This design was run with modified .lib files in place of the original ASAP7 PDK's. Gate delays, capacitances and power were changed (see the excerpt below), so these are not the results of the original ASAP7. The PDK's .lef, .gds and wire RC files are unchanged.

### config.mk
export PLATFORM = asap7
export DESIGN_NAME = trigger_surround_cache
export DESIGN_NICKNAME = d
export VERILOG_FILES = /design/src/rtl/tsc_pkg.sv /design/src/rtl/tsc_ring_buffer.sv /design/src/rtl/trigger_surround_cache.sv
export SDC_FILE = /design/constraint.sdc
export NUM_CORES = 1
export LEC_CHECK = 0
export BUFFER_PORTS_ARGS = -buffer_cell BUFx3_ASAP7_75t_R
export CORE_UTILIZATION = 40
export CORNER = TC
export CTS_BUF_LIST = BUFx4_ASAP7_75t_R
export DETAILED_ROUTE_END_ITERATION = 10
export PLACE_DENSITY = 0.6
export RECOVER_POWER = 100
export SLEW_MARGIN = 10
export SYNTH_ARGS = -nofsm -noshare
export SYNTH_HDL_FRONTEND = slang
export SYNTH_SLANG_ARGS = --single-unit
export TC_NLDM_LIB_FILES = /design/modified/asap7sc7p5t_AO_RVT_TT_nldm_211120.lib /design/modified/asap7sc7p5t_INVBUF_RVT_TT_nldm_220122.lib /design/modified/asap7sc7p5t_OA_RVT_TT_nldm_211120.lib /design/modified/asap7sc7p5t_SIMPLE_RVT_TT_nldm_211120.lib /design/modified/asap7sc7p5t_SEQ_RVT_TT_nldm_220123.lib
### constraint.sdc
# times in ps, capacitances in fF
create_clock -name clk -period 610 [get_ports clk]
set_clock_uncertainty 5 [all_clocks]
set_input_delay 0 -clock clk [delete_from_list [all_inputs] [get_ports clk]]
set_output_delay 0 -clock clk [all_outputs]
set_load 2 [all_outputs]
### src/rtl/tsc_pkg.sv
// Shared constants and state encoding for the trigger surround cache.
package tsc_pkg;

  // Ring depth in samples; half of it holds history captured before the trigger.
  localparam int DEPTH = 32;
  localparam int PRE   = DEPTH / 2;

  // Default trigger threshold; a sample must exceed it to fire.
  localparam logic [7:0] TRIG_LVL_DEFAULT = 8'd200;

  typedef enum logic [3:0] {
    ST_IDLE      = 4'd0,
    ST_RUNNING   = 4'd1,
    ST_TRIGGERED = 4'd2,
    ST_DONE      = 4'd3,
    ST_SENDING   = 4'd4
  } state_t;

endpackage

### src/rtl/tsc_ring_buffer.sv
// DEPTH x 8 sample store with one write port and one combinational read port.
// Every entry clears on reset, so the store is built from flops.
module tsc_ring_buffer #(
  parameter int DEPTH = tsc_pkg::DEPTH,
  parameter int AW    = $clog2(DEPTH)
) (
  input  logic          clk,
  input  logic          reset,
  input  logic          wr_en,
  input  logic [AW-1:0] wr_addr,
  input  logic [7:0]    wr_data,
  input  logic [AW-1:0] rd_addr,
  output logic [7:0]    rd_data
);

  logic [DEPTH-1:0][7:0] mem;

  generate
    for (genvar gi = 0; gi < DEPTH; gi++) begin : g_entry
      // Each entry loads when the write port addresses it; cleared on reset.
      always_ff @(posedge clk or negedge reset) begin
        if (!reset) begin
          mem[gi] <= 8'd0;
        end else if (wr_en && (wr_addr == AW'(gi))) begin
          mem[gi] <= wr_data;
        end
      end
    end
  endgenerate

  assign rd_data = mem[rd_addr];

endmodule

### src/rtl/trigger_surround_cache.sv
// Captures ADC samples into a ring, freezes it PRE-1 samples after a trigger,
// then streams the window (oldest byte first, MSB first) on sd.
module trigger_surround_cache #(
  parameter logic [7:0] TRIG_LVL = tsc_pkg::TRIG_LVL_DEFAULT,
  parameter int         DEPTH    = tsc_pkg::DEPTH
) (
  input  logic        clk,
  input  logic        reset,
  input  logic        start,
  input  logic [7:0]  adc_data,
  input  logic        req,
  input  logic        sbf,
  output logic        rdy,
  output logic        trd,
  output logic        cd,
  output logic [31:0] trigtm,
  output logic        sd,
  output logic [3:0]  current_state
);
  import tsc_pkg::*;

  localparam int PRE = DEPTH / 2;
  localparam int AW  = $clog2(DEPTH);
  localparam int BW  = AW + 3;

  state_t          state, state_next;
  logic [31:0]     timer;
  logic [AW-1:0]   wptr, tptr, rd_base, post_cnt, rd_addr;
  logic [BW-1:0]   bit_cnt;
  logic [7:0]      rd_data;
  logic            accept, fire, post_last, last_bit;

  // Status flags are pure decodes of the state, so they clear with it.
  assign rdy           = (state == ST_RUNNING) || (state == ST_TRIGGERED);
  assign trd           = (state == ST_TRIGGERED) || (state == ST_DONE) || (state == ST_SENDING);
  assign cd            = (state == ST_DONE) || (state == ST_SENDING);
  assign current_state = state;

  assign accept    = req && rdy;
  assign fire      = (state == ST_RUNNING) && accept && (adc_data > TRIG_LVL);
  // The sample that brings the post-count to PRE-1 completes the window.
  assign post_last = (state == ST_TRIGGERED) && accept && (post_cnt == AW'(PRE - 2));
  assign last_bit  = (bit_cnt == {BW{1'b1}});

  // Upper bits of the bit counter step through bytes; lower three pick the bit.
  assign rd_addr = rd_base + bit_cnt[BW-1:3];
  assign sd      = (state == ST_SENDING) ? rd_data[3'd7 - bit_cnt[2:0]] : 1'b0;

  tsc_ring_buffer #(
    .DEPTH (DEPTH),
    .AW    (AW)
  ) u_ring (
    .clk     (clk),
    .reset   (reset),
    .wr_en   (accept),
    .wr_addr (wptr),
    .wr_data (adc_data),
    .rd_addr (rd_addr),
    .rd_data (rd_data)
  );

  // State register.
  always_ff @(posedge clk or negedge reset) begin
    if (!reset) state <= ST_IDLE;
    else        state <= state_next;
  end

  // Next-state decode; start is only honoured in IDLE, sbf only in DONE.
  always_comb begin
    state_next = state;
    case (state)
      ST_IDLE:      if (start)     state_next = ST_RUNNING;
      ST_RUNNING:   if (fire)      state_next = ST_TRIGGERED;
      ST_TRIGGERED: if (post_last) state_next = ST_DONE;
      ST_DONE:      if (sbf)       state_next = ST_SENDING;
      ST_SENDING:   if (last_bit)  state_next = ST_IDLE;
      default:                     state_next = ST_IDLE;
    endcase
  end

  // Timer, write pointer, trigger capture and serialiser counters.
  always_ff @(posedge clk or negedge reset) begin
    if (!reset) begin
      timer    <= 32'd0;
      wptr     <= '0;
      tptr     <= '0;
      post_cnt <= '0;
      trigtm   <= 32'd0;
      rd_base  <= '0;
      bit_cnt  <= '0;
    end else begin
      timer <= timer + 32'd1;
      if (accept) wptr <= wptr + 1'b1;
      if (fire) begin
        trigtm   <= timer;
        tptr     <= wptr;
        post_cnt <= '0;
      end else if ((state == ST_TRIGGERED) && accept) begin
        post_cnt <= post_cnt + 1'b1;
      end
      if ((state == ST_DONE) && sbf) begin
        // Oldest retained sample sits PRE slots before the trigger (mod DEPTH).
        rd_base <= tptr - AW'(PRE);
        bit_cnt <= '0;
      end else if (state == ST_SENDING) begin
        bit_cnt <= bit_cnt + 1'b1;
      end
    end
  end

endmodule

### asap7_excerpts/config.mk
# Excerpt of asap7/config.mk
# The design's config.mk overrides what is set with ?=.
export DONT_USE_CELLS          = *x1p*_ASAP7* *xp*_ASAP7*
export DONT_USE_CELLS          += SDF* ICG*
export IO_PLACER_H             ?= M4
export IO_PLACER_V             ?= M5
export MIN_ROUTING_LAYER       ?= M2
export MIN_CLK_ROUTING_LAYER   ?= M4
export MAX_ROUTING_LAYER       ?= M7
### asap7_excerpts/tech.lef
# Excerpt of asap7/lef/asap7_tech_1x_201209.lef
LAYER M1
  TYPE ROUTING ;
  DIRECTION VERTICAL ;
  PITCH 0.036 ;
  WIDTH 0.018 ;
END M1
LAYER M2
  TYPE ROUTING ;
  DIRECTION HORIZONTAL ;
  WIDTH 0.018 ;
  PITCH 0.045 0.036 ;
END M2
LAYER M3
  TYPE ROUTING ;
  DIRECTION VERTICAL ;
  PITCH 0.036 ;
  WIDTH 0.018 ;
END M3
LAYER M4
  TYPE ROUTING ;
  DIRECTION HORIZONTAL ;
  PITCH 0.048 ;
  WIDTH 0.024 ;
END M4
LAYER M5
  TYPE ROUTING ;
  DIRECTION VERTICAL ;
  PITCH 0.048 ;
  WIDTH 0.024 ;
END M5
LAYER M6
  TYPE ROUTING ;
  DIRECTION HORIZONTAL ;
  PITCH 0.064 ;
  WIDTH 0.032 ;
END M6
LAYER M7
  TYPE ROUTING ;
  DIRECTION VERTICAL ;
  PITCH 0.064 ;
  WIDTH 0.032 ;
  TYPE ROUTING ;
  DIRECTION VERTICAL ;
END M7
# Excerpt of asap7/lef/asap7sc7p5t_28_R_1x_220121a.lef
SITE asap7sc7p5t
  CLASS CORE ;
  SIZE 0.054 BY 0.270 ;
END asap7sc7p5t
### asap7_excerpts/setRC.tcl
# Excerpt of asap7/setRC.tcl
# kohm/um and fF/um, for estimates until the routed wires are extracted.
set_layer_rc -layer M2 -resistance 4.62311E-02 -capacitance 1.84542E-01
set_layer_rc -layer M3 -resistance 3.63251E-02 -capacitance 1.53955E-01
set_layer_rc -layer M4 -resistance 2.03083E-02 -capacitance 1.89434E-01
set_layer_rc -layer M5 -resistance 1.93005E-02 -capacitance 1.71593E-01
set_layer_rc -layer M6 -resistance 1.18619E-02 -capacitance 1.76146E-01
set_layer_rc -layer M7 -resistance 1.25311E-02 -capacitance 1.47030E-01
set_wire_rc -signal -resistance 3.23151E-02 -capacitance 1.73323E-01
set_wire_rc -clock -resistance 5.13971E-02 -capacitance 1.44549E-01
### asap7_excerpts/modified/cells.lib
/* Modified .lib (not the original ASAP7 values) */
/* An excerpt, not the whole library; the values are the modified ones that the flow read. It holds,
   for a selection of cell families, the type with the most instances after synthesis (run 1). It
   also covers part of the worst setup path after layout (run 1). Delay tables are given for some
   arcs of that path, cut to the rows and columns near its slews and loads. Of an arc's conditions,
   only those that set its delay on the path are kept. Further tables are examples, with their first
   few index points only. Units and nominal conditions, the same in each file, are given once.
   Everything else is left out. */
/* /design/modified/asap7sc7p5t_AO_RVT_TT_nldm_211120.lib (modified) */
library (asap7sc7p5t_AO_RVT_TT_nldm_211120) {
  delay_model : table_lookup;
  capacitive_load_unit (1,ff);
  leakage_power_unit : "1pW";
  time_unit : "1ps";
  voltage_unit : "1V";
  nom_voltage : 0.7;
  lu_table_template (delay_template_7x7_x1) {
    variable_1 : input_net_transition;
    variable_2 : total_output_net_capacitance;
  }
  power_lut_template (power_template_7x7_x1) {
    variable_1 : input_transition_time;
    variable_2 : total_output_net_capacitance;
  }
  cell (AO21x1_ASAP7_75t_R) {
    area : 0.08748;
    leakage_power () {
      value : 124.973;
    }
    pin (Y) {
      direction : output;
      function : "(A1 * A2) + (B)";
      max_capacitance : 46.08;
      internal_power () {
        related_pin : "B";
        when : "(!A1 * !A2)";
        rise_power (power_template_7x7_x1) {
          index_1 ("5, 10, 20");
          index_2 ("0.72, 1.44, 2.88");
          values ( \
            "0.0646861, 0.0672806, 0.0694048", \
            "0.0620237, 0.0644717, 0.0666739", \
            "0.059415, 0.0614782, 0.0642573" \
          );
        }
      }
    }
    pin (A1) {
      direction : input;
      capacitance : 0.644989;
      rise_capacitance : 0.644989;
      fall_capacitance : 0.635076;
    }
    pin (A2) {
      direction : input;
      capacitance : 0.661223;
      rise_capacitance : 0.661223;
      fall_capacitance : 0.660748;
    }
    pin (B) {
      direction : input;
      capacitance : 0.662055;
      rise_capacitance : 0.654832;
      fall_capacitance : 0.662055;
    }
  }
  cell (AOI221x1_ASAP7_75t_R) {
    area : 0.20412;
    pin (Y) {
      direction : output;
      function : "(!A1 * !B1 * !C) + (!A1 * !B2 * !C) + (!A2 * !B1 * !C) + (!A2 * !B2 * !C)";
      max_capacitance : 46.08;
      timing () {
        related_pin : "C";
        timing_sense : negative_unate;
        timing_type : combinational;
        when : "(A1 * !A2 * B1 * !B2)";
        cell_rise (delay_template_7x7_x1) {
          index_1 ("10, 20");
          index_2 ("1.44, 2.88");
          values ( \
            "18.7003, 27.3769", \
            "21.7379, 30.2967" \
          );
        }
      }
    }
    pin (A1) {
      direction : input;
      capacitance : 1.02344;
      rise_capacitance : 1.00406;
      fall_capacitance : 1.02344;
    }
    pin (A2) {
      direction : input;
      capacitance : 0.969136;
      rise_capacitance : 0.959073;
      fall_capacitance : 0.969136;
    }
    pin (B1) {
      direction : input;
      capacitance : 1.02307;
      rise_capacitance : 1.00864;
      fall_capacitance : 1.02307;
    }
    pin (B2) {
      direction : input;
      capacitance : 0.975682;
      rise_capacitance : 0.968484;
      fall_capacitance : 0.975682;
    }
    pin (C) {
      direction : input;
      capacitance : 1.00833;
      rise_capacitance : 1.00833;
      fall_capacitance : 1.00748;
    }
  }
}
/* /design/modified/asap7sc7p5t_INVBUF_RVT_TT_nldm_220122.lib (modified) */
library (asap7sc7p5t_INVBUF_RVT_TT_nldm_211120) {
  lu_table_template (delay_template_7x7_x1) {
    variable_1 : input_net_transition;
    variable_2 : total_output_net_capacitance;
  }
  cell (BUFx2_ASAP7_75t_R) {
    area : 0.0729;
    leakage_power () {
      value : 103.684;
    }
    pin (Y) {
      direction : output;
      function : "A";
      max_capacitance : 92.16;
    }
    pin (A) {
      direction : input;
      capacitance : 0.539622;
      rise_capacitance : 0.539622;
      fall_capacitance : 0.539572;
    }
  }
  cell (BUFx3_ASAP7_75t_R) {
    area : 0.08748;
    pin (Y) {
      direction : output;
      function : "A";
      max_capacitance : 92.16;
      timing () {
        related_pin : "A";
        timing_sense : positive_unate;
        timing_type : combinational;
        cell_fall (delay_template_7x7_x1) {
          index_1 ("10, 20, 40");
          index_2 ("1.44, 2.88");
          values ( \
            "14.8496, 16.6588", \
            "17.8382, 19.6315", \
            "22.8652, 24.7517" \
          );
        }
      }
    }
    pin (A) {
      direction : input;
      capacitance : 0.635886;
      rise_capacitance : 0.635886;
      fall_capacitance : 0.635862;
    }
  }
  cell (INVx1_ASAP7_75t_R) {
    area : 0.04374;
    leakage_power () {
      value : 78.273;
    }
    pin (Y) {
      direction : output;
      function : "!A";
      max_capacitance : 46.08;
      timing () {
        related_pin : "A";
        timing_sense : negative_unate;
        timing_type : combinational;
        cell_rise (delay_template_7x7_x1) {
          index_1 ("5, 10, 20");
          index_2 ("0.72, 1.44, 2.88");
          values ( \
            "8.56487, 12.2032, 19.3136", \
            "10.7872, 14.4037, 21.468", \
            "14.3756, 18.9331, 26.2441" \
          );
        }
      }
    }
    pin (A) {
      direction : input;
      capacitance : 0.564134;
      rise_capacitance : 0.564134;
      fall_capacitance : 0.563879;
    }
  }
}
/* /design/modified/asap7sc7p5t_OA_RVT_TT_nldm_211120.lib (modified) */
library (asap7sc7p5t_OA_RVT_TT_nldm_211120) {
  lu_table_template (delay_template_7x7_x1) {
    variable_1 : input_net_transition;
    variable_2 : total_output_net_capacitance;
  }
  cell (OA211x2_ASAP7_75t_R) {
    area : 0.11664;
    pin (Y) {
      direction : output;
      function : "(A1 * B * C) + (A2 * B * C)";
      max_capacitance : 92.16;
      timing () {
        related_pin : "B";
        timing_sense : positive_unate;
        timing_type : combinational;
        when : "(A1 * A2 * C)";
        cell_fall (delay_template_7x7_x1) {
          index_1 ("10, 20");
          index_2 ("1.44, 2.88, 5.76");
          values ( \
            "43.4658, 48.2362, 55.7766", \
            "47.3602, 52.1076, 59.6991" \
          );
        }
      }
    }
    pin (A1) {
      direction : input;
      capacitance : 0.561306;
      rise_capacitance : 0.555591;
      fall_capacitance : 0.561306;
    }
    pin (A2) {
      direction : input;
      capacitance : 0.594444;
      rise_capacitance : 0.594149;
      fall_capacitance : 0.594444;
    }
    pin (B) {
      direction : input;
      capacitance : 0.452884;
      rise_capacitance : 0.452884;
      fall_capacitance : 0.445681;
    }
    pin (C) {
      direction : input;
      capacitance : 0.465122;
      rise_capacitance : 0.465122;
      fall_capacitance : 0.455234;
    }
  }
  cell (OA21x2_ASAP7_75t_R) {
    area : 0.10206;
    leakage_power () {
      value : 238.281;
    }
    pin (Y) {
      direction : output;
      function : "(A1 * B) + (A2 * B)";
      max_capacitance : 92.16;
    }
    pin (A1) {
      direction : input;
      capacitance : 0.637887;
      rise_capacitance : 0.629217;
      fall_capacitance : 0.637887;
    }
    pin (A2) {
      direction : input;
      capacitance : 0.672625;
      rise_capacitance : 0.671513;
      fall_capacitance : 0.672625;
    }
    pin (B) {
      direction : input;
      capacitance : 0.658552;
      rise_capacitance : 0.658552;
      fall_capacitance : 0.649878;
    }
  }
}
/* /design/modified/asap7sc7p5t_SIMPLE_RVT_TT_nldm_211120.lib (modified) */
library (asap7sc7p5t_SIMPLE_RVT_TT_nldm_211120) {
  lu_table_template (delay_template_7x7_x1) {
    variable_1 : input_net_transition;
    variable_2 : total_output_net_capacitance;
  }
  power_lut_template (power_template_7x7_x1) {
    variable_1 : input_transition_time;
    variable_2 : total_output_net_capacitance;
  }
  cell (AND3x1_ASAP7_75t_R) {
    area : 0.08748;
    leakage_power () {
      value : 133.003;
    }
    pin (Y) {
      direction : output;
      function : "(A * B * C)";
      max_capacitance : 46.08;
    }
    pin (A) {
      direction : input;
      capacitance : 0.784374;
      rise_capacitance : 0.783506;
      fall_capacitance : 0.784374;
    }
    pin (B) {
      direction : input;
      capacitance : 0.73551;
      rise_capacitance : 0.73551;
      fall_capacitance : 0.719664;
    }
    pin (C) {
      direction : input;
      capacitance : 0.734546;
      rise_capacitance : 0.734546;
      fall_capacitance : 0.717238;
    }
  }
  cell (AND3x2_ASAP7_75t_R) {
    area : 0.10206;
    pin (Y) {
      direction : output;
      function : "(A * B * C)";
      max_capacitance : 92.16;
      timing () {
        related_pin : "C";
        timing_sense : positive_unate;
        timing_type : combinational;
        cell_fall (delay_template_7x7_x1) {
          index_1 ("10, 20");
          index_2 ("1.44, 2.88");
          values ( \
            "24.7506, 28.5114", \
            "29.5016, 33.2491" \
          );
        }
      }
    }
    pin (A) {
      direction : input;
      capacitance : 0.785309;
      rise_capacitance : 0.783591;
      fall_capacitance : 0.785309;
    }
    pin (B) {
      direction : input;
      capacitance : 0.732571;
      rise_capacitance : 0.732571;
      fall_capacitance : 0.717361;
    }
    pin (C) {
      direction : input;
      capacitance : 0.776872;
      rise_capacitance : 0.776872;
      fall_capacitance : 0.760582;
    }
  }
  cell (FAx1_ASAP7_75t_R) {
    area : 0.20412;
    leakage_power () {
      value : 299.186;
    }
    pin (CON) {
      direction : output;
      function : "(!A * !B) + (!A * !CI) + (!B * !CI)";
      max_capacitance : 46.08;
      timing () {
        related_pin : "A";
        timing_sense : negative_unate;
        timing_type : combinational;
        cell_rise (delay_template_7x7_x1) {
          index_1 ("5, 10, 20");
          index_2 ("0.72, 1.44, 2.88");
          values ( \
            "18.4578, 23.8724, 34.6422", \
            "19.9953, 25.4615, 36.2182", \
            "22.7464, 28.2058, 39.0053" \
          );
        }
      }
    }
    pin (SN) {
      direction : output;
      function : "(A * B * !CI) + (A * !B * CI) + (!A * B * CI) + (!A * !B * !CI)";
      max_capacitance : 46.08;
    }
    pin (A) {
      direction : input;
      capacitance : 1.60772;
      rise_capacitance : 1.6045;
      fall_capacitance : 1.60772;
    }
    pin (B) {
      direction : input;
      capacitance : 1.7571;
      rise_capacitance : 1.75636;
      fall_capacitance : 1.7571;
    }
    pin (CI) {
      direction : input;
      capacitance : 1.31512;
      rise_capacitance : 1.31322;
      fall_capacitance : 1.31512;
    }
  }
  cell (NAND2x1_ASAP7_75t_R) {
    area : 0.08748;
    leakage_power () {
      value : 129.554;
    }
    pin (Y) {
      direction : output;
      function : "(!A) + (!B)";
      max_capacitance : 46.08;
      timing () {
        related_pin : "A";
        timing_sense : negative_unate;
        timing_type : combinational;
        cell_rise (delay_template_7x7_x1) {
          index_1 ("5, 10");
          index_2 ("0.72, 1.44");
          values ( \
            "10.6884, 13.7415", \
            "12.4553, 15.6086" \
          );
        }
      }
    }
    pin (A) {
      direction : input;
      capacitance : 1.29714;
      rise_capacitance : 1.29714;
      fall_capacitance : 1.2497;
    }
    pin (B) {
      direction : input;
      capacitance : 1.29733;
      rise_capacitance : 1.29538;
      fall_capacitance : 1.29733;
    }
  }
  cell (NOR2x1_ASAP7_75t_R) {
    area : 0.08748;
    leakage_power () {
      value : 99.296;
    }
    pin (Y) {
      direction : output;
      function : "(!A * !B)";
      max_capacitance : 46.08;
      timing () {
        related_pin : "A";
        timing_sense : negative_unate;
        timing_type : combinational;
        cell_rise (delay_template_7x7_x1) {
          index_1 ("5, 10, 20");
          index_2 ("0.72, 1.44, 2.88");
          values ( \
            "9.97086, 12.985, 18.923", \
            "11.5862, 14.6242, 20.593", \
            "14.151, 17.5314, 23.5323" \
          );
        }
      }
      internal_power () {
        related_pin : "B";
        rise_power (power_template_7x7_x1) {
          index_1 ("5, 10, 20");
          index_2 ("0.72, 1.44, 2.88");
          values ( \
            "0.134568, 0.137205, 0.1391", \
            "0.130301, 0.13436, 0.135485", \
            "0.127372, 0.129534, 0.131937" \
          );
        }
      }
    }
    pin (A) {
      direction : input;
      capacitance : 1.30177;
      rise_capacitance : 1.25287;
      fall_capacitance : 1.30177;
    }
    pin (B) {
      direction : input;
      capacitance : 1.32233;
      rise_capacitance : 1.32233;
      fall_capacitance : 1.31912;
    }
  }
  cell (OR3x1_ASAP7_75t_R) {
    area : 0.08748;
    leakage_power () {
      value : 72.1141;
    }
    pin (Y) {
      direction : output;
      function : "(A) + (B) + (C)";
      max_capacitance : 46.08;
    }
    pin (A) {
      direction : input;
      capacitance : 0.697981;
      rise_capacitance : 0.697981;
      fall_capacitance : 0.695506;
    }
    pin (B) {
      direction : input;
      capacitance : 0.652613;
      rise_capacitance : 0.639257;
      fall_capacitance : 0.652613;
    }
    pin (C) {
      direction : input;
      capacitance : 0.652951;
      rise_capacitance : 0.638348;
      fall_capacitance : 0.652951;
    }
  }
  cell (OR4x1_ASAP7_75t_R) {
    area : 0.10206;
    pin (Y) {
      direction : output;
      function : "(A) + (B) + (C) + (D)";
      max_capacitance : 46.08;
      timing () {
        related_pin : "D";
        timing_sense : positive_unate;
        timing_type : combinational;
        cell_fall (delay_template_7x7_x1) {
          index_1 ("5, 10, 20, 40");
          index_2 ("0.72, 1.44, 2.88");
          values ( \
            "40.7081, 45.2267, 52.5515", \
            "41.8299, 46.3345, 53.6582", \
            "43.8994, 48.4272, 55.7501", \
            "47.6869, 52.2015, 59.4873" \
          );
        }
      }
    }
    pin (A) {
      direction : input;
      capacitance : 0.703487;
      rise_capacitance : 0.703487;
      fall_capacitance : 0.699148;
    }
    pin (B) {
      direction : input;
      capacitance : 0.651189;
      rise_capacitance : 0.638467;
      fall_capacitance : 0.651189;
    }
    pin (C) {
      direction : input;
      capacitance : 0.646377;
      rise_capacitance : 0.633694;
      fall_capacitance : 0.646377;
    }
    pin (D) {
      direction : input;
      capacitance : 0.669334;
      rise_capacitance : 0.654655;
      fall_capacitance : 0.669334;
    }
  }
  cell (TIEHIx1_ASAP7_75t_R) {
    area : 0.04374;
    leakage_power () {
      value : 0.68393;
    }
    pin (H) {
      direction : output;
      function : "1";
    }
  }
  cell (XNOR2x2_ASAP7_75t_R) {
    area : 0.16038;
    pin (Y) {
      direction : output;
      function : "(A * B) + (!A * !B)";
      max_capacitance : 92.16;
      timing () {
        related_pin : "B";
        timing_sense : negative_unate;
        timing_type : combinational;
        when : "!A";
        cell_fall (delay_template_7x7_x1) {
          index_1 ("20, 40, 80");
          index_2 ("11.52, 23.04");
          values ( \
            "51.7159, 68.7818", \
            "55.1998, 72.2587", \
            "60.132, 77.1851" \
          );
        }
      }
    }
    pin (A) {
      direction : input;
      capacitance : 1.11855;
      rise_capacitance : 1.11365;
      fall_capacitance : 1.11855;
    }
    pin (B) {
      direction : input;
      capacitance : 1.0814;
      rise_capacitance : 1.0814;
      fall_capacitance : 0.961135;
    }
  }
  cell (XOR2x2_ASAP7_75t_R) {
    area : 0.16038;
    leakage_power () {
      value : 303.905;
    }
    pin (Y) {
      direction : output;
      function : "(A * !B) + (!A * B)";
      max_capacitance : 92.16;
    }
    pin (A) {
      direction : input;
      capacitance : 1.05896;
      rise_capacitance : 0.965019;
      fall_capacitance : 1.05896;
    }
    pin (B) {
      direction : input;
      capacitance : 1.11784;
      rise_capacitance : 1.11784;
      fall_capacitance : 1.10899;
    }
  }
}
/* /design/modified/asap7sc7p5t_SEQ_RVT_TT_nldm_220123.lib (modified) */
library (asap7sc7p5t_SEQ_RVT_TT_nldm_220123) {
  lu_table_template (delay_template_7x7) {
    variable_1 : input_net_transition;
    variable_2 : total_output_net_capacitance;
  }
  power_lut_template (passive_power_template_7x1) {
    variable_1 : input_transition_time;
  }
  cell (DFFASRHQNx1_ASAP7_75t_R) {
    area : 0.37908;
    leakage_power () {
      value : 297.212;
    }
    pin (QN) {
      direction : output;
      function : "IQN";
      max_capacitance : 46.08;
      timing () {
        related_pin : "CLK";
        timing_sense : non_unate;
        timing_type : rising_edge;
        cell_fall (delay_template_7x7) {
          index_1 ("5, 10, 20");
          index_2 ("2.88, 5.76, 11.52");
          values ( \
            "68.5604, 82.2582, 104.305", \
            "70.3243, 84.022, 106.074", \
            "73.7523, 87.4525, 109.506" \
          );
        }
      }
    }
    pin (CLK) {
      direction : input;
      capacitance : 0.416609;
      rise_capacitance : 0.416609;
      fall_capacitance : 0.414986;
      internal_power () {
        when : "(!D * !RESETN * !SETN * !QN)";
        rise_power (passive_power_template_7x1) {
          index_1 ("5, 10");
          values ( \
            "0.261674, 0.258826" \
          );
        }
      }
    }
    pin (D) {
      direction : input;
      capacitance : 0.505511;
      rise_capacitance : 0.505511;
      fall_capacitance : 0.50288;
    }
    pin (RESETN) {
      direction : input;
      capacitance : 0.665811;
      rise_capacitance : 0.665811;
      fall_capacitance : 0.663592;
    }
    pin (SETN) {
      direction : input;
      capacitance : 0.971505;
      rise_capacitance : 0.969516;
      fall_capacitance : 0.971505;
    }
    ff (IQN,IQNN) {
      clear : "!SETN";
      clocked_on : "CLK";
      next_state : "!D";
      preset : "!RESETN";
    }
  }
}
(results with the modified .lib)
Cells and area after synthesis (run 1), for the excerpt's cell types
Instances and area
  DFFASRHQNx1: count 351, area of all instances 133.057 um2
  AO21x1: count 302, area of all instances 26.419 um2
  NOR2x1: count 258, area of all instances 22.570 um2
  BUFx2: count 160, area of all instances 11.664 um2
  AND3x1: count 135, area of all instances 11.810 um2
  OR3x1: count 128, area of all instances 11.197 um2
  INVx1: count 77, area of all instances 3.368 um2
  OA21x2: count 40, area of all instances 4.082 um2
  NAND2x1: count 38, area of all instances 3.324 um2
  OA211x2: count 33, area of all instances 3.849 um2
  XOR2x2: count 31, area of all instances 4.972 um2
  OR4x1: count 20, area of all instances 2.041 um2
  XNOR2x2: count 10, area of all instances 1.604 um2
  AOI221x1: count 1, area of all instances 0.204 um2
  FAx1: count 1, area of all instances 0.204 um2
  TIEHIx1: count 1, area of all instances 0.044 um2
  types not in the excerpt (13): count 226, area of all instances 23.241 um2
  all cells: count 1812, area of all instances 263.650 um2

Worst setup path after layout (run 1), arc by arc
With extracted wires. A load is pins plus wire; the timer also models wire resistance, so a delay can differ from the table's value at that load.
Launch
  path type: register -> output
  clock arrival at the launching flip-flop: 84.0 ps
Arcs
  DFFASRHQNx1: timing arc CLK->QN, transitions rise->fall, wire delay to the input 0.0 ps, slew at the input 14.6 ps, fanout 6, load 7.21 fF, cell delay 90.8 ps
  OA221x2: timing arc B1->Y, transitions fall->fall, wire delay to the input 0.7 ps, slew at the input 69.6 ps, fanout 1, load 1.07 fF, cell delay 53.6 ps
  AOI221x1: timing arc C->Y, transitions fall->rise, wire delay to the input 0.1 ps, slew at the input 14.7 ps, fanout 2, load 2.51 fF, cell delay 26.4 ps
  XNOR2x2: timing arc B->Y, transitions rise->fall, wire delay to the input 0.2 ps, slew at the input 48.7 ps, fanout 14, load 15.93 fF, cell delay 60.3 ps
  OR3x1: timing arc A->Y, transitions fall->fall, wire delay to the input 5.7 ps, slew at the input 60.9 ps, fanout 1, load 0.52 fF, cell delay 42.6 ps
  OA211x2: timing arc B->Y, transitions fall->fall, wire delay to the input 0.0 ps, slew at the input 12.9 ps, fanout 1, load 0.81 fF, cell delay 42.5 ps
  OR3x1: timing arc C->Y, transitions fall->fall, wire delay to the input 0.1 ps, slew at the input 16.8 ps, fanout 1, load 1.27 fF, cell delay 36.8 ps
  OA211x2: timing arc C->Y, transitions fall->fall, wire delay to the input 0.2 ps, slew at the input 19.0 ps, fanout 1, load 0.75 fF, cell delay 46.9 ps
  OR4x1: timing arc D->Y, transitions fall->fall, wire delay to the input 0.1 ps, slew at the input 15.3 ps, fanout 1, load 0.87 fF, cell delay 43.8 ps
  AND3x2: timing arc C->Y, transitions fall->fall, wire delay to the input 0.1 ps, slew at the input 17.1 ps, fanout 1, load 1.77 fF, cell delay 28.9 ps
  BUFx3: timing arc A->Y, transitions fall->fall, wire delay to the input 0.4 ps, slew at the input 15.8 ps, fanout 1, load 2.25 fF, cell delay 17.5 ps
End of the path
  arrival: 582.1 ps
  required time: 605.0 ps
  path slack: 22.9 ps

(results with the modified .lib)
==> summary.txt, run 1 <==
Global routing
  • Global-route wire length before repair: 9429 um
  • Largest net degree at the start of global routing: 75
  • Gr usage total: 9.692%
  • Global route overflow: 0
  • Vias in the first global route: 16340

Cells and area
  • Final Util: 45.83%
  • Final #Nets: 2234
  • Area Growth Syn to Fin: 12.93%
  • Antenna cell count: 0
  • Fillers: 3334
  • Register area: 133.1 um2
  • Area occupied by multi-input gates: 115.8 um2
  • Share of cells above drive strength 1: 21.93%

CTS
  • Worst-Skew Late Latency: 85 ps
  • TritonCTS Buffers: 59
  • Reg clk slew, reported paths: 15 ps
  • CTS tree: built
  • Clock root buffer: BUFx4
  • H-tree lvl count: 2
  • CTS sink cnt: 351
  • Maximum clock path buffer count: 3

Place
  • Post-Place Setup Slack: 33.68 ps
  • GP Congestion: 0.5779
  • Post-DP HPWL: 3681 um
  • Buffers on Ports: 51

Timing
  • Max Clk Rate: 1703 MHz
  • Final Max Slew Viols: 0
  • TNS Setup: 0 ps
  • RSZ-0062 raised after global routing: false
  • Setup-failing EPs final: 0
  • Tmin final: 587.1 ps
  • Setup ws final: 22.94 ps
  • Slew @ Worst Pin: 303.4 ps
  • Max_slew headroom: 5.185%
  • Final Hold Viols: 0
  • Final period utilization: 96.24%

Critical path
  • Setup Crit Path Kind: reg -> out
  • Critical R2R Launch: timer[2]
  • Crit path to: sd
  • WP buf/inv: 1
  • Critical Path AT: 582 ps
  • Crit. path cell count: 10
  • Setup crit start kind: register
  • R2R depth: 9
  • Slack of the worst reg-to-reg path: 37 ps
  • Top Family by Delay on Critical Path: compound AO/OA/AOI/OAI gates
  • Crit path launch: rd_base[2]
  • Reg2Reg Capture Point: timer[31]
  • CP Capture Type: primary output
  • Crit-path max FO: 14
  • Slowest CP cell: DFFASRHQNx1
  • CP peak stage delay: 91 ps
  • Required @ worst endpoint: 605 ps
  • CP cell instances: OA221x2, AOI221x1, XNOR2x2, OR3x1, OA211x2, OR3x1, OA211x2, OR4x1, AND3x2, BUFx3

Power
  • Pwr/cell area: 10230 mW/mm2
  • Leakage power: 206.3 nW
  • Peak VDD IR: 3300 uV

Die
  • FP Rows: 94
  • Die X: 27.67 um
  • Core Area: 649.6 um2
  • Starting Density: 40.58%
  • Top-level port count: 53
  • Die footprint: 765.8 um2
  • Die H: 27.67 um

Route
  • Highest metal used: M5
  • Avg Vias per Cell: 7.466
  • Drc violations: 0
  • M3 routed WL: 3036 um
  • DRT iter0 DRCs: 437
  • Post-Route WL: 6279 um
  • Routed via count: 18610
  • Routed len/inst: 2.519 um
  • WL M2: 2448 um
  • First-pass DRT Iterations: 4
  • Antenna viol nets, final: 0
  • M4 Routed Length: 664 um

Run status
  • Status: finished clean

Hold path
  • Hold Crit Depth: 5
  • Worst Hold Class: in -> reg

Synthesis
  • Synth cell types: 29
  • Synth warn: 1
  • Seq/Total Area, Yosys: 50.47%
  • Yosys reg bits: 351
  • Cell count after synthesis: 1812
  • Syn Area/Cell: 0.1455 um2
  • Mapped cell area: 263.7 um2

Run
  • Max Cap Viol: 0
-- synth_stat cells (all sizes together) --
library cell  count  area (um2)
OAI21            24       2.799
OA211            33       3.849
OR2              17       1.487
OR3             128       11.20
OR4              20       2.041
AND5              1      0.1166
AOI22            12       1.750
XNOR2            10       1.604
TIEHI             1     0.04374
BUF             160       11.66
NOR3              5      0.8019
NOR2            258       22.57
AO21            302       26.42
OR5               7      0.8165
DFFASRHQN       351       133.1
OA221             1      0.2333
FA                1      0.2041
AO221             2      0.2916
AND3            135       11.81
XOR2             31       4.972
TIELO             1     0.04374
AND4             13       1.327
AOI21            35       4.082
NAND2            38       3.324
OA21             40       4.082
MAJ               1      0.1312
AND2            107       9.360
AOI221            1      0.2041
INV              77       3.368
-- metrics by stage --
stage / hold WS, ps / power (mW) / std cells / cell area (um2)
after floorplan: -26.59 / 2.397 / 2162 / 279.0
after global placement: 2.109 / 2.620 / 2338 / 283.7
after detailed placement: 1.324 / 2.627 / 2338 / 283.7
after CTS: 4.786 / 3.035 / 2482 / 297.1
after global routing: 2.614 / 3.163 / 2493 / 297.7
final: 7.546 / 3.046 / 2493 / 297.7
-- logic make-up after synthesis --
group	count (synthesis)	share of synthesized area, %
AO/OA/AOI/OAI	450	16.58
XOR/XNOR	41	2.494
adder cells (fa/ha/maj)	2	0.1272
buffers and inverters	237	5.701
flip-flops	351	50.47
other	2	0.03318
AND/OR/NAND/NOR	729	24.60
-- how the worst min path moves through the flow --
stage | from | endpoint | slack, ps
floorplan | reset | bit_cnt[0] | -27
detailed placement | reset | timer[13] | 1
CTS | adc_data[7] | u_ring.mem[39] | 5
global placement | reset | timer[12] | 2
finish | adc_data[7] | u_ring.mem[39] | 8
global route | adc_data[7] | u_ring.mem[39] | 3
-- registers in the layout (all words and copies together) (netlist names) --
name,count
u_ring.mem,256
timer,32
trigtm,32
bit_cnt,8
post_cnt,5
rd_base,5
tptr,5
wptr,5
current_state,3
-- worst register-to-register path, stage delays in order (launching register included) --
cell and delay [ps]:
DFFASRHQNx1 76, OR5x1 62, OR4x1 49, OR3x1 51
OR4x1 66, OR5x1 75, OR4x1 61, OR3x1 47
OR2x2 33, XOR2x2 29
-- area by class of cell --
cell class / count / share of cell area [%]
well taps: 236 / 2.311
multi-input cells: 1224 / 38.91
tie cells: 352 / 5.171
flip-flops and latches: 351 / 44.69
clock buffers: 81 / 2.777
clock inverters: 17 / 0.3526
repair buffers: 155 / 4.569
inverters: 77 / 1.224
-- report_power, final --
part / total, mW / switching [mW] / internal (mW) / leakage, nW
combinational: 1.30 / 0.798 / 0.499 / 131
clock: 0.385 / 0.238 / 0.147 / 8.84
sequential: 1.36 / 0.282 / 1.08 / 66.9
total: 3.05 / 1.32 / 1.73 / 206
-- layer usage --
metal / global-route usage [%] / up-vias
M1: - / 6555
M2: 24.49 / 10770
M3: 19.04 / 1161
M4: 2.226 / 128
M5: 1.878 / 0
M6: 0 / 0
M7: 0 / -
-- placed cells by master (no fill, tap or decap), types with 2 or more instances in the layout --
cell type	netlist	layout
OR5x1	7	7
XOR2x1	0	2
AO221x1	2	2
NOR3x1	5	5
AOI22x1	12	12
BUFx8	0	5
OR2x2	17	17
BUFx10	0	2
INVx2	0	15
TIEHIx1	1	351
BUFx6f	0	6
OAI21x1	24	24
NAND2x1	38	38
OA21x2	40	40
AOI21x1	35	35
BUFx16f	0	2
BUFx3	0	39
BUFx2	160	100
AND2x2	107	107
XOR2x2	31	31
OA211x2	33	33
OR4x1	20	20
OR3x1	128	128
AND3x1	135	134
INVx1	77	76
XNOR2x2	10	10
AND4x1	13	13
BUFx4	0	82
NOR2x1	258	258
AO21x1	302	302
DFFASRHQNx1	351	351
-- repair_timing --
action	CTS	global route
gates cloned	3	3
setup buffers	6	8
hold endpoints to repair	487	0
setup endpoints to repair	1	1
pin swaps	4	14
hold buffers	37	0
No activity file was read; power rests on OpenSTA's default activity.
==> inputs of run 2 (changes only) <==
--- a/config.mk
+++ b/config.mk
@@ -5,7 +5,9 @@
 export SDC_FILE = /design/constraint.sdc
 export NUM_CORES = 1
 export LEC_CHECK = 0
+export ABC_AREA = 1
 export BUFFER_PORTS_ARGS = -buffer_cell BUFx3_ASAP7_75t_R
+export CAP_MARGIN = 20
 export CORE_UTILIZATION = 40
 export CORNER = TC
 export CTS_BUF_LIST = BUFx4_ASAP7_75t_R
(results with the modified .lib)
==> run 2 against run 1 <==
Against the previous run: the run now ends with max-capacitance violations, max-slew violations unresolved; count of clock-buffer cells in the layout rose by 5; first-iteration DRC count fell by 1.4%; setup slack got worse by 2.4 ps; synthesized cell count rose by 6.4%; area after synthesis rose by 7.0%; largest cell class unchanged; highest routed layer unchanged.
==> summary.txt, run 2 <==
Route
  • Avg Vias per Cell: 7.043 (was 7.466)
  • Post-Route WL: 6153 um (was 6279 um)
  • First-pass DRT Iterations: 3 (was 4)
  • Drc violations: 0 (unchanged)
  • Routed via count: 18350 (was 18610)
  • DRT iter0 DRCs: 431 (was 437)
  • Routed len/inst: 2.361 um (was 2.519 um)
  • Antenna viol nets, final: 0 (unchanged)

Timing
  • Final Max Slew Viols: 216 (was 0)
  • Max Clk Rate: 1696 MHz (was 1703 MHz)
  • Setup ws final: 20.51 ps (was 22.94 ps)
  • TNS Setup: 0 ps (unchanged)
  • Final period utilization: 96.64% (was 96.24%)
  • Slew @ Worst Pin: 455.9 ps (was 303.4 ps)
  • Max_slew headroom: -42.48% (was 5.185%)
  • Final Hold Viols: 0 (unchanged)
  • Tmin final: 589.5 ps (was 587.1 ps)
  • RSZ-0062 raised after global routing: false (unchanged)
  • Setup-failing EPs final: 0 (unchanged)

Synthesis
  • Adder-cell share of the synthesized area: 0.07237% (was 0.1272%)
  • Main combinational cell family by area after synthesis: compound AO/OA/AOI/OAI gates (was simple AND/OR/NAND/NOR gates)
  • Asr flop ratio synth: 100.0% (unchanged)
  • Cell count after synthesis: 1928 (was 1812)
  • Compound-Gate Fraction of Synth Area: 22.11% (was 16.58%)
  • Simple logic cell fraction of the synthesized area: 19.61% (was 24.60%)
  • Mapped cell area: 282.1 um2 (was 263.7 um2)
  • XOR/XNOR Fraction of Synth Area: 2.171% (was 2.494%)
  • Syn Area/Cell: 0.1463 um2 (was 0.1455 um2)
  • Post-synth top area cell: DFFASRHQNx1 (unchanged)
  • Most frequent cell after synthesis: NOR2x1 (was DFFASRHQNx1)
  • Synth Flop Type: DFFASRHQNx1 (unchanged)
  • Synth cell types: 41 (was 29)
  • Seq/Total Area, Yosys: 47.17% (was 50.47%)
  • Synth top area cells: DFFASRHQNx1 47%, NOR2x1 13%, AO21x1 12% (was DFFASRHQNx1 50%, AO21x1 10%, NOR2x1 8.6%)
  • Yosys reg bits: 351 (unchanged)
  • Synth warn: 1 (unchanged)
  • Top cells by count, synth: 415 x NOR2x1, 390 x AO21x1, 351 x DFFASRHQNx1 (was 351 x DFFASRHQNx1, 302 x AO21x1, 258 x NOR2x1)
  • Post-synth top area share: 47.17% (was 50.47%)

Place
  • Buffers on Ports: 51 (unchanged)
  • Cells after DPL: 2462 (was 2338)
  • Post-Place Setup Slack: 39.42 ps (was 33.68 ps)
  • Post-DP HPWL: 3715 um (was 3681 um)
  • GP Congestion: 0.5607 (was 0.5779)
  • Placed cell areas: 295.1 um2 (was 283.7 um2)

Cells and area
  • Share of cells above drive strength 1: 14.28% (was 21.93%)
  • Post-Layout Cell Count: 2606 (was 2493)
  • Register area: 133.1 um2 (unchanged)
  • Top Registers: u_ring.mem x256, timer x32, trigtm x32 (unchanged)
  • Area occupied by multi-input gates: 123.6 um2 (was 115.8 um2)
  • Commonest non-fill, non-tap cell in the layout: NOR2x1
  • Final #Nets: 2334 (was 2234)
  • Commonest non-fill, non-tap cells in the layout: 416 x NOR2x1, 390 x AO21x1, 351 x DFFASRHQNx1, 351 x TIEHIx1, 117 x AOI21x1 (was 351 x DFFASRHQNx1, 351 x TIEHIx1, 302 x AO21x1, 258 x NOR2x1, 134 x AND3x1)
  • Max reg flops: 256 (unchanged)
  • Largest register by flop count: u_ring.mem (unchanged)
  • Post-route cell area: 306.5 um2 (was 297.7 um2)
  • Antenna cell count: 0 (unchanged)
  • Area Growth Syn to Fin: 8.669% (was 12.93%)
  • Fillers: 3617 (was 3334)

Critical path
  • CP Capture Type: primary output (unchanged)
  • Critical Path AT: 584 ps (was 582 ps)
  • Setup Crit Path Kind: reg -> out (unchanged)
  • Cell mode on critical path: NAND2x1
  • CP peak stage delay: 73 ps (was 91 ps)
  • Setup crit start kind: register (unchanged)
  • Slowest CP cell: DFFASRHQNx1 (unchanged)
  • Crit-path max FO: 32 (was 14)
  • Required @ worst endpoint: 605 ps (about the same)
  • CP cell instances: INVx2, NAND2x1, FAx1, BUFx3, BUFx3, BUFx10, AO21x1, NOR2x1, OAI21x1, NAND2x1, AOI21x1, AOI21x1, NAND2x1, NAND2x1, OAI21x1, NOR2x1, BUFx3 (was OA221x2, AOI221x1, XNOR2x2, OR3x1, OA211x2, OR3x1, OA211x2, OR4x1, AND3x2, BUFx3)

Global routing
  • Global route overflow: 0 (unchanged)
  • Global-route wire length before repair: 9450 um (was 9429 um)
  • Largest net degree at the start of global routing: 127 (was 75)
  • Vias in the first global route: 16700 (was 16340)
  • Gr usage total: 8.992% (was 9.692%)

Power
  • Final Power: 2.920 mW (was 3.046 mW)
  • Leakage power: 217.1 nW (was 206.3 nW)
  • Peak VDD IR: 4753 uV (was 3300 uV)
  • Pwr/cell area: 9526 mW/mm2 (was 10230 mW/mm2)

CTS
  • Worst-Skew Late Latency: 84 ps (was 85 ps)
  • Clock root buffer: BUFx4 (unchanged)
  • CTS tree: built (unchanged)
  • TritonCTS Buffers: 59 (unchanged)
  • CTS sink cnt: 351 (unchanged)
  • Maximum clock path buffer count: 3 (unchanged)
  • H-tree lvl count: 2 (unchanged)
  • Reg clk slew, reported paths: 14 ps (was 15 ps)

Die
  • Core Area: 701.6 um2 (was 649.6 um2)
  • Top-level port count: 53 (unchanged)
  • FP Rows: 98 (was 94)
  • Starting Density: 40.20% (was 40.58%)
  • Die footprint: 815.3 um2 (was 765.8 um2)
  • Die H: 28.55 um (was 27.67 um)
  • Die X: 28.55 um (was 27.67 um)

Run status
  • Failing checks: max-capacitance violations, max-slew violations
  • Status: finished, violations left (was finished clean)

Run
  • Max Cap Viol: 1 (was 0)

Hold path
  • Worst Hold Class: in -> reg (unchanged)
run 2: cells by family after synthesis:
| family | count (synthesis) |
|---|---|
| xor+xnor | 38 |
| flops | 351 |
| other cells | 2 |
| fa+ha+maj | 1 |
| buf+inv | 285 |
| compound gates | 633 |
| simple gates | 618 |
run 2: critical path: cells and delay by family, from the launching register on:
kind	cells	cell delay (ps)
flops	1	73
simple gates	6	116
fa+ha+maj	1	51
buf+inv	5	104
compound gates	5	112
run 2: timing repair:
| item | CTS | global route |
|---|---|---|
| setup buffers | 2 | 6 |
| pin swaps | 1 | 1 |
| hold buffers | 34 | 1 |
| endpoints found under the setup margin | 1 | 1 |
| hold endpoints to repair | 495 | 1 |
run 2: metal layers:
| layer | GRT usage (%) | wire, um | vias to the layer above |
|---|---|---|---|
| M4 | 2.291 | 559 | 119 |
| M5 | 1.610 | 123 | 0 |
| M2 | 21.72 | 2390 | 10680 |
| M3 | 18.36 | 3079 | 858 |
| M1 | - | - | 6699 |
| M6 | 0 | 0 | 0 |
| M7 | 0 | 0 | - |
run 2: cell type report:
class,instances,share of cell area (%)
repair buffers,146,3.939
flip-flops and latches,351,43.41
tie cells,352,5.023
clock buffers,86,2.864
clock inverters,15,0.3092
multi-input cells,1290,40.32
well taps,246,2.340
inverters,120,1.789
run 2: worst paths after layout:
check	from	end	slack (ps)	cells past startpoint
setup reg to reg	current_state[0]	post_cnt[3]	53	10
hold / removal	adc_data[4]	u_ring.mem[172]	8	4
max in group asynchronous	reset	timer[11]	276	8
setup / recovery	rd_base[0]	sd	21	17
hold reg to reg	timer[0]	timer[0]	58	0
min in group asynchronous	reset	u_ring.mem[159]	35	7
run 2: stage by stage:
stage                     utilization (%)  hold slack, ps
final                               43.69           8.168
after global routing                43.69           1.097
after CTS                           43.85           4.213
after detailed placement            42.07           8.352
after global placement              42.07           7.430
after floorplan                         -          -26.59
run 2: report_power, final:
group          total, mW  leakage, nW  switching [mW]  internal, mW
combinational       1.32          140           0.938         0.385
clock              0.395         9.17           0.239         0.156
sequential          1.20         67.5           0.241         0.961
total               2.92          217            1.42          1.50
==> inputs of run 3 (changes only) <==
--- a/config.mk
+++ b/config.mk
@@ -6,6 +6,7 @@
 export NUM_CORES = 1
 export LEC_CHECK = 0
 export ABC_AREA = 1
+export ABC_CLOCK_PERIOD_IN_PS = 610
 export BUFFER_PORTS_ARGS = -buffer_cell BUFx3_ASAP7_75t_R
 export CAP_MARGIN = 20
 export CORE_UTILIZATION = 40
@@ -14,6 +15,7 @@
 export DETAILED_ROUTE_END_ITERATION = 10
 export PLACE_DENSITY = 0.6
 export RECOVER_POWER = 100
+export REMOVE_ABC_BUFFERS = 1
 export SLEW_MARGIN = 10
 export SYNTH_ARGS = -nofsm -noshare
 export SYNTH_HDL_FRONTEND = slang
(results with the modified .lib)
==> run 3 against run 2 <==
Against the previous run: the run ends with max-slew violations unresolved; wire length grew 1.3%; count of clock-buffer cells in the layout did not move; sequential power about the same; combinational power about the same; largest cell class unchanged; largest power group unchanged.
==> summary.txt, run 3 (same netlist as run 2, synthesis figures left out) <==
Route
  • WL M2: 2451 um (was 2390 um)
  • M4 Routed Length: 593 um (was 559 um)
  • Drc violations: 0 (unchanged)
  • DRT iter0 DRCs: 355 (was 431)
  • Antenna viol nets, final: 0 (unchanged)
  • Routed via count: 18570 (was 18350)
  • Post-Route WL: 6234 um (was 6153 um)
  • Routed len/inst: 2.379 um (was 2.361 um)
  • M3 routed WL: 3074 um (was 3079 um)
  • Avg Vias per Cell: 7.089 (was 7.043)
  • First-pass DRT Iterations: 4 (was 3)

Die
  • Die H: 28.55 um (unchanged)
  • Top-level port count: 53 (unchanged)
  • Die footprint: 815.3 um2 (unchanged)
  • FP Rows: 98 (unchanged)
  • Die X: 28.55 um (unchanged)
  • Core Area: 701.6 um2 (unchanged)
  • Starting Density: 40.20% (unchanged)

Cells and area
  • Post-Layout Cell Count: 2620 (was 2606)
  • Commonest non-fill, non-tap cells in the layout: 416 x NOR2x1, 390 x AO21x1, 351 x DFFASRHQNx1, 351 x TIEHIx1, 117 x AOI21x1 (unchanged)
  • Max reg flops: 256 (unchanged)
  • Register area: 133.1 um2 (unchanged)
  • Final #Nets: 2347 (was 2334)
  • Antenna cell count: 0 (unchanged)
  • Top Registers: u_ring.mem x256, timer x32, trigtm x32 (unchanged)
  • Largest register by flop count: u_ring.mem (unchanged)
  • Fillers: 3588 (was 3617)
  • Area Growth Syn to Fin: 9.036% (was 8.669%)
  • Commonest non-fill, non-tap cell in the layout: NOR2x1 (unchanged)
  • Area occupied by multi-input gates: 123.6 um2 (unchanged)
  • Share of cells above drive strength 1: 14.79% (was 14.28%)

Critical path
  • Required @ worst endpoint: 605 ps (about the same)
  • Crit path launch: rd_base[0] (unchanged)
  • Setup crit start kind: register (unchanged)
  • Critical Path AT: 594 ps (was 584 ps)
  • Setup Crit Path Kind: reg -> out (unchanged)
  • CP Capture Type: primary output (unchanged)
  • Crit-path max FO: 61 (was 32)
  • Critical R2R Launch: current_state[0] (unchanged)

Power
  • Peak VDD IR: 3152 uV (was 4753 uV)
  • Leakage power: 217.8 nW (was 217.1 nW)
  • Pwr/cell area: 9522 mW/mm2 (was 9526 mW/mm2)

CTS
  • Worst-Skew Late Latency: 84 ps (about the same)
  • Maximum clock path buffer count: 3 (unchanged)
  • Reg clk slew, reported paths: 15 ps (was 14 ps)
  • Clock root buffer: BUFx4 (unchanged)
  • TritonCTS Buffers: 59 (unchanged)
  • H-tree lvl count: 2 (unchanged)
  • CTS sink cnt: 351 (unchanged)
  • CTS tree: built (unchanged)

Timing
  • Tmin final: 598.6 ps (was 589.5 ps)
  • Slew @ Worst Pin: 395.9 ps (was 455.9 ps)
  • Final period utilization: 98.14% (was 96.64%)
  • Max_slew headroom: -23.72% (was -42.48%)
  • Final Hold Viols: 0 (unchanged)
  • Final Max Slew Viols: 197 (was 216)
  • Final Hold Slack: 6.998 ps (was 8.168 ps)
  • Max Clk Rate: 1670 MHz (was 1696 MHz)
  • Setup-failing EPs final: 0 (unchanged)

Hold path
  • Worst Hold Class: in -> reg (unchanged)
  • Hold Crit Start: adc_data[5] (was adc_data[4])

Place
  • Cells after DPL: 2472 (was 2462)
  • Post-DP HPWL: 3844 um (was 3715 um)
  • Buffers on Ports: 51 (unchanged)
  • GP Congestion: 0.5618 (was 0.5607)

Run status
  • Failing checks: max-slew violations (was max-capacitance violations, max-slew violations)
  • Status: finished, violations left (unchanged)

Global routing
  • Gr usage total: 9.074% (was 8.992%)
  • Global-route wire length before repair: 9531 um (was 9450 um)
  • Vias in the first global route: 16700 (about the same)
  • Global route overflow: 0 (unchanged)
  • Largest net degree at the start of global routing: 145 (was 127)

Run
  • Max Cap Viol: 0 (was 1)
run 3: cell count changes in the layout (fill, tap and decap cells not counted), sizes merged:
cell  previous run  this run
INV            135       136
BUF            232       245
run 3: area by class of cell:
cell class,instances,share of cell area (%)
sequential,351,43.27
multi-input combinational,1290,40.19
tie,352,5.006
timing repair buffer,159,4.262
clock buffer,86,2.854
tap,246,2.333
inverter,120,1.783
clock inverter,16,0.3082
run 3: per-layer routing:
layer  global-route usage, %  share of wire (%)
M2                     22.18                 39
M6                         0                  0
M4                     2.291                9.5
M3                     18.43                 49
M5                     1.503                1.8
M7                         0                  0
run 3: timing repair:
item	4_1_cts	5_1_grt
setup buffers	2	4
endpoints found under the hold margin	516	0
pin swaps	1	5
hold buffers	39	0
endpoints found under the setup margin	1	1
run 3: path summary, 6_finish.rpt:
check,cells past startpoint,slack [ps],to
max reg2reg,10,51,u_ring.mem[127]
max,16,11,sd
min,4,7,u_ring.mem[53]
max in group asynchronous,9,188,trigtm[15]
min reg2reg,0,58,timer[0]
min in group asynchronous,7,21,u_ring.mem[191]
run 3: metrics by stage:
step,power [mW],instance area [um2],util [%],worst slack (ps),TNS (ps)
after floorplan,2.426,277.9,-,-2225,-2299
after global placement,2.528,296.1,42.20,43.87,0
after detailed placement,2.536,296.1,42.20,42.26,0
after CTS,2.938,308.9,44.03,16.95,0
after global routing,3.046,307.5,43.84,-0.02393,-0.02393
final,2.928,307.5,43.84,11.35,0
run 3: worst max-delay path, stage by stage (launching register included):
cell and delay, ps:
DFFASRHQNx1 66, INVx2 24, NAND2x1 16, FAx1 56, BUFx3 21, BUFx3 16
BUFx24 25, AO21x1 43, AO21x1 26, AOI21x1 17, OAI21x1 25, NAND3x1 37
NAND2x1 18, NAND2x1 18, OAI21x1 15, NOR2x1 21, BUFx3 19
run 3: where the power goes:
group | total (mW) | leakage [nW] | switching [mW] | internal (mW)
clock network | 0.394 | 9.09 | 0.238 | 0.156
logic | 1.33 | 141 | 0.947 | 0.388
registers | 1.20 | 67.5 | 0.239 | 0.961
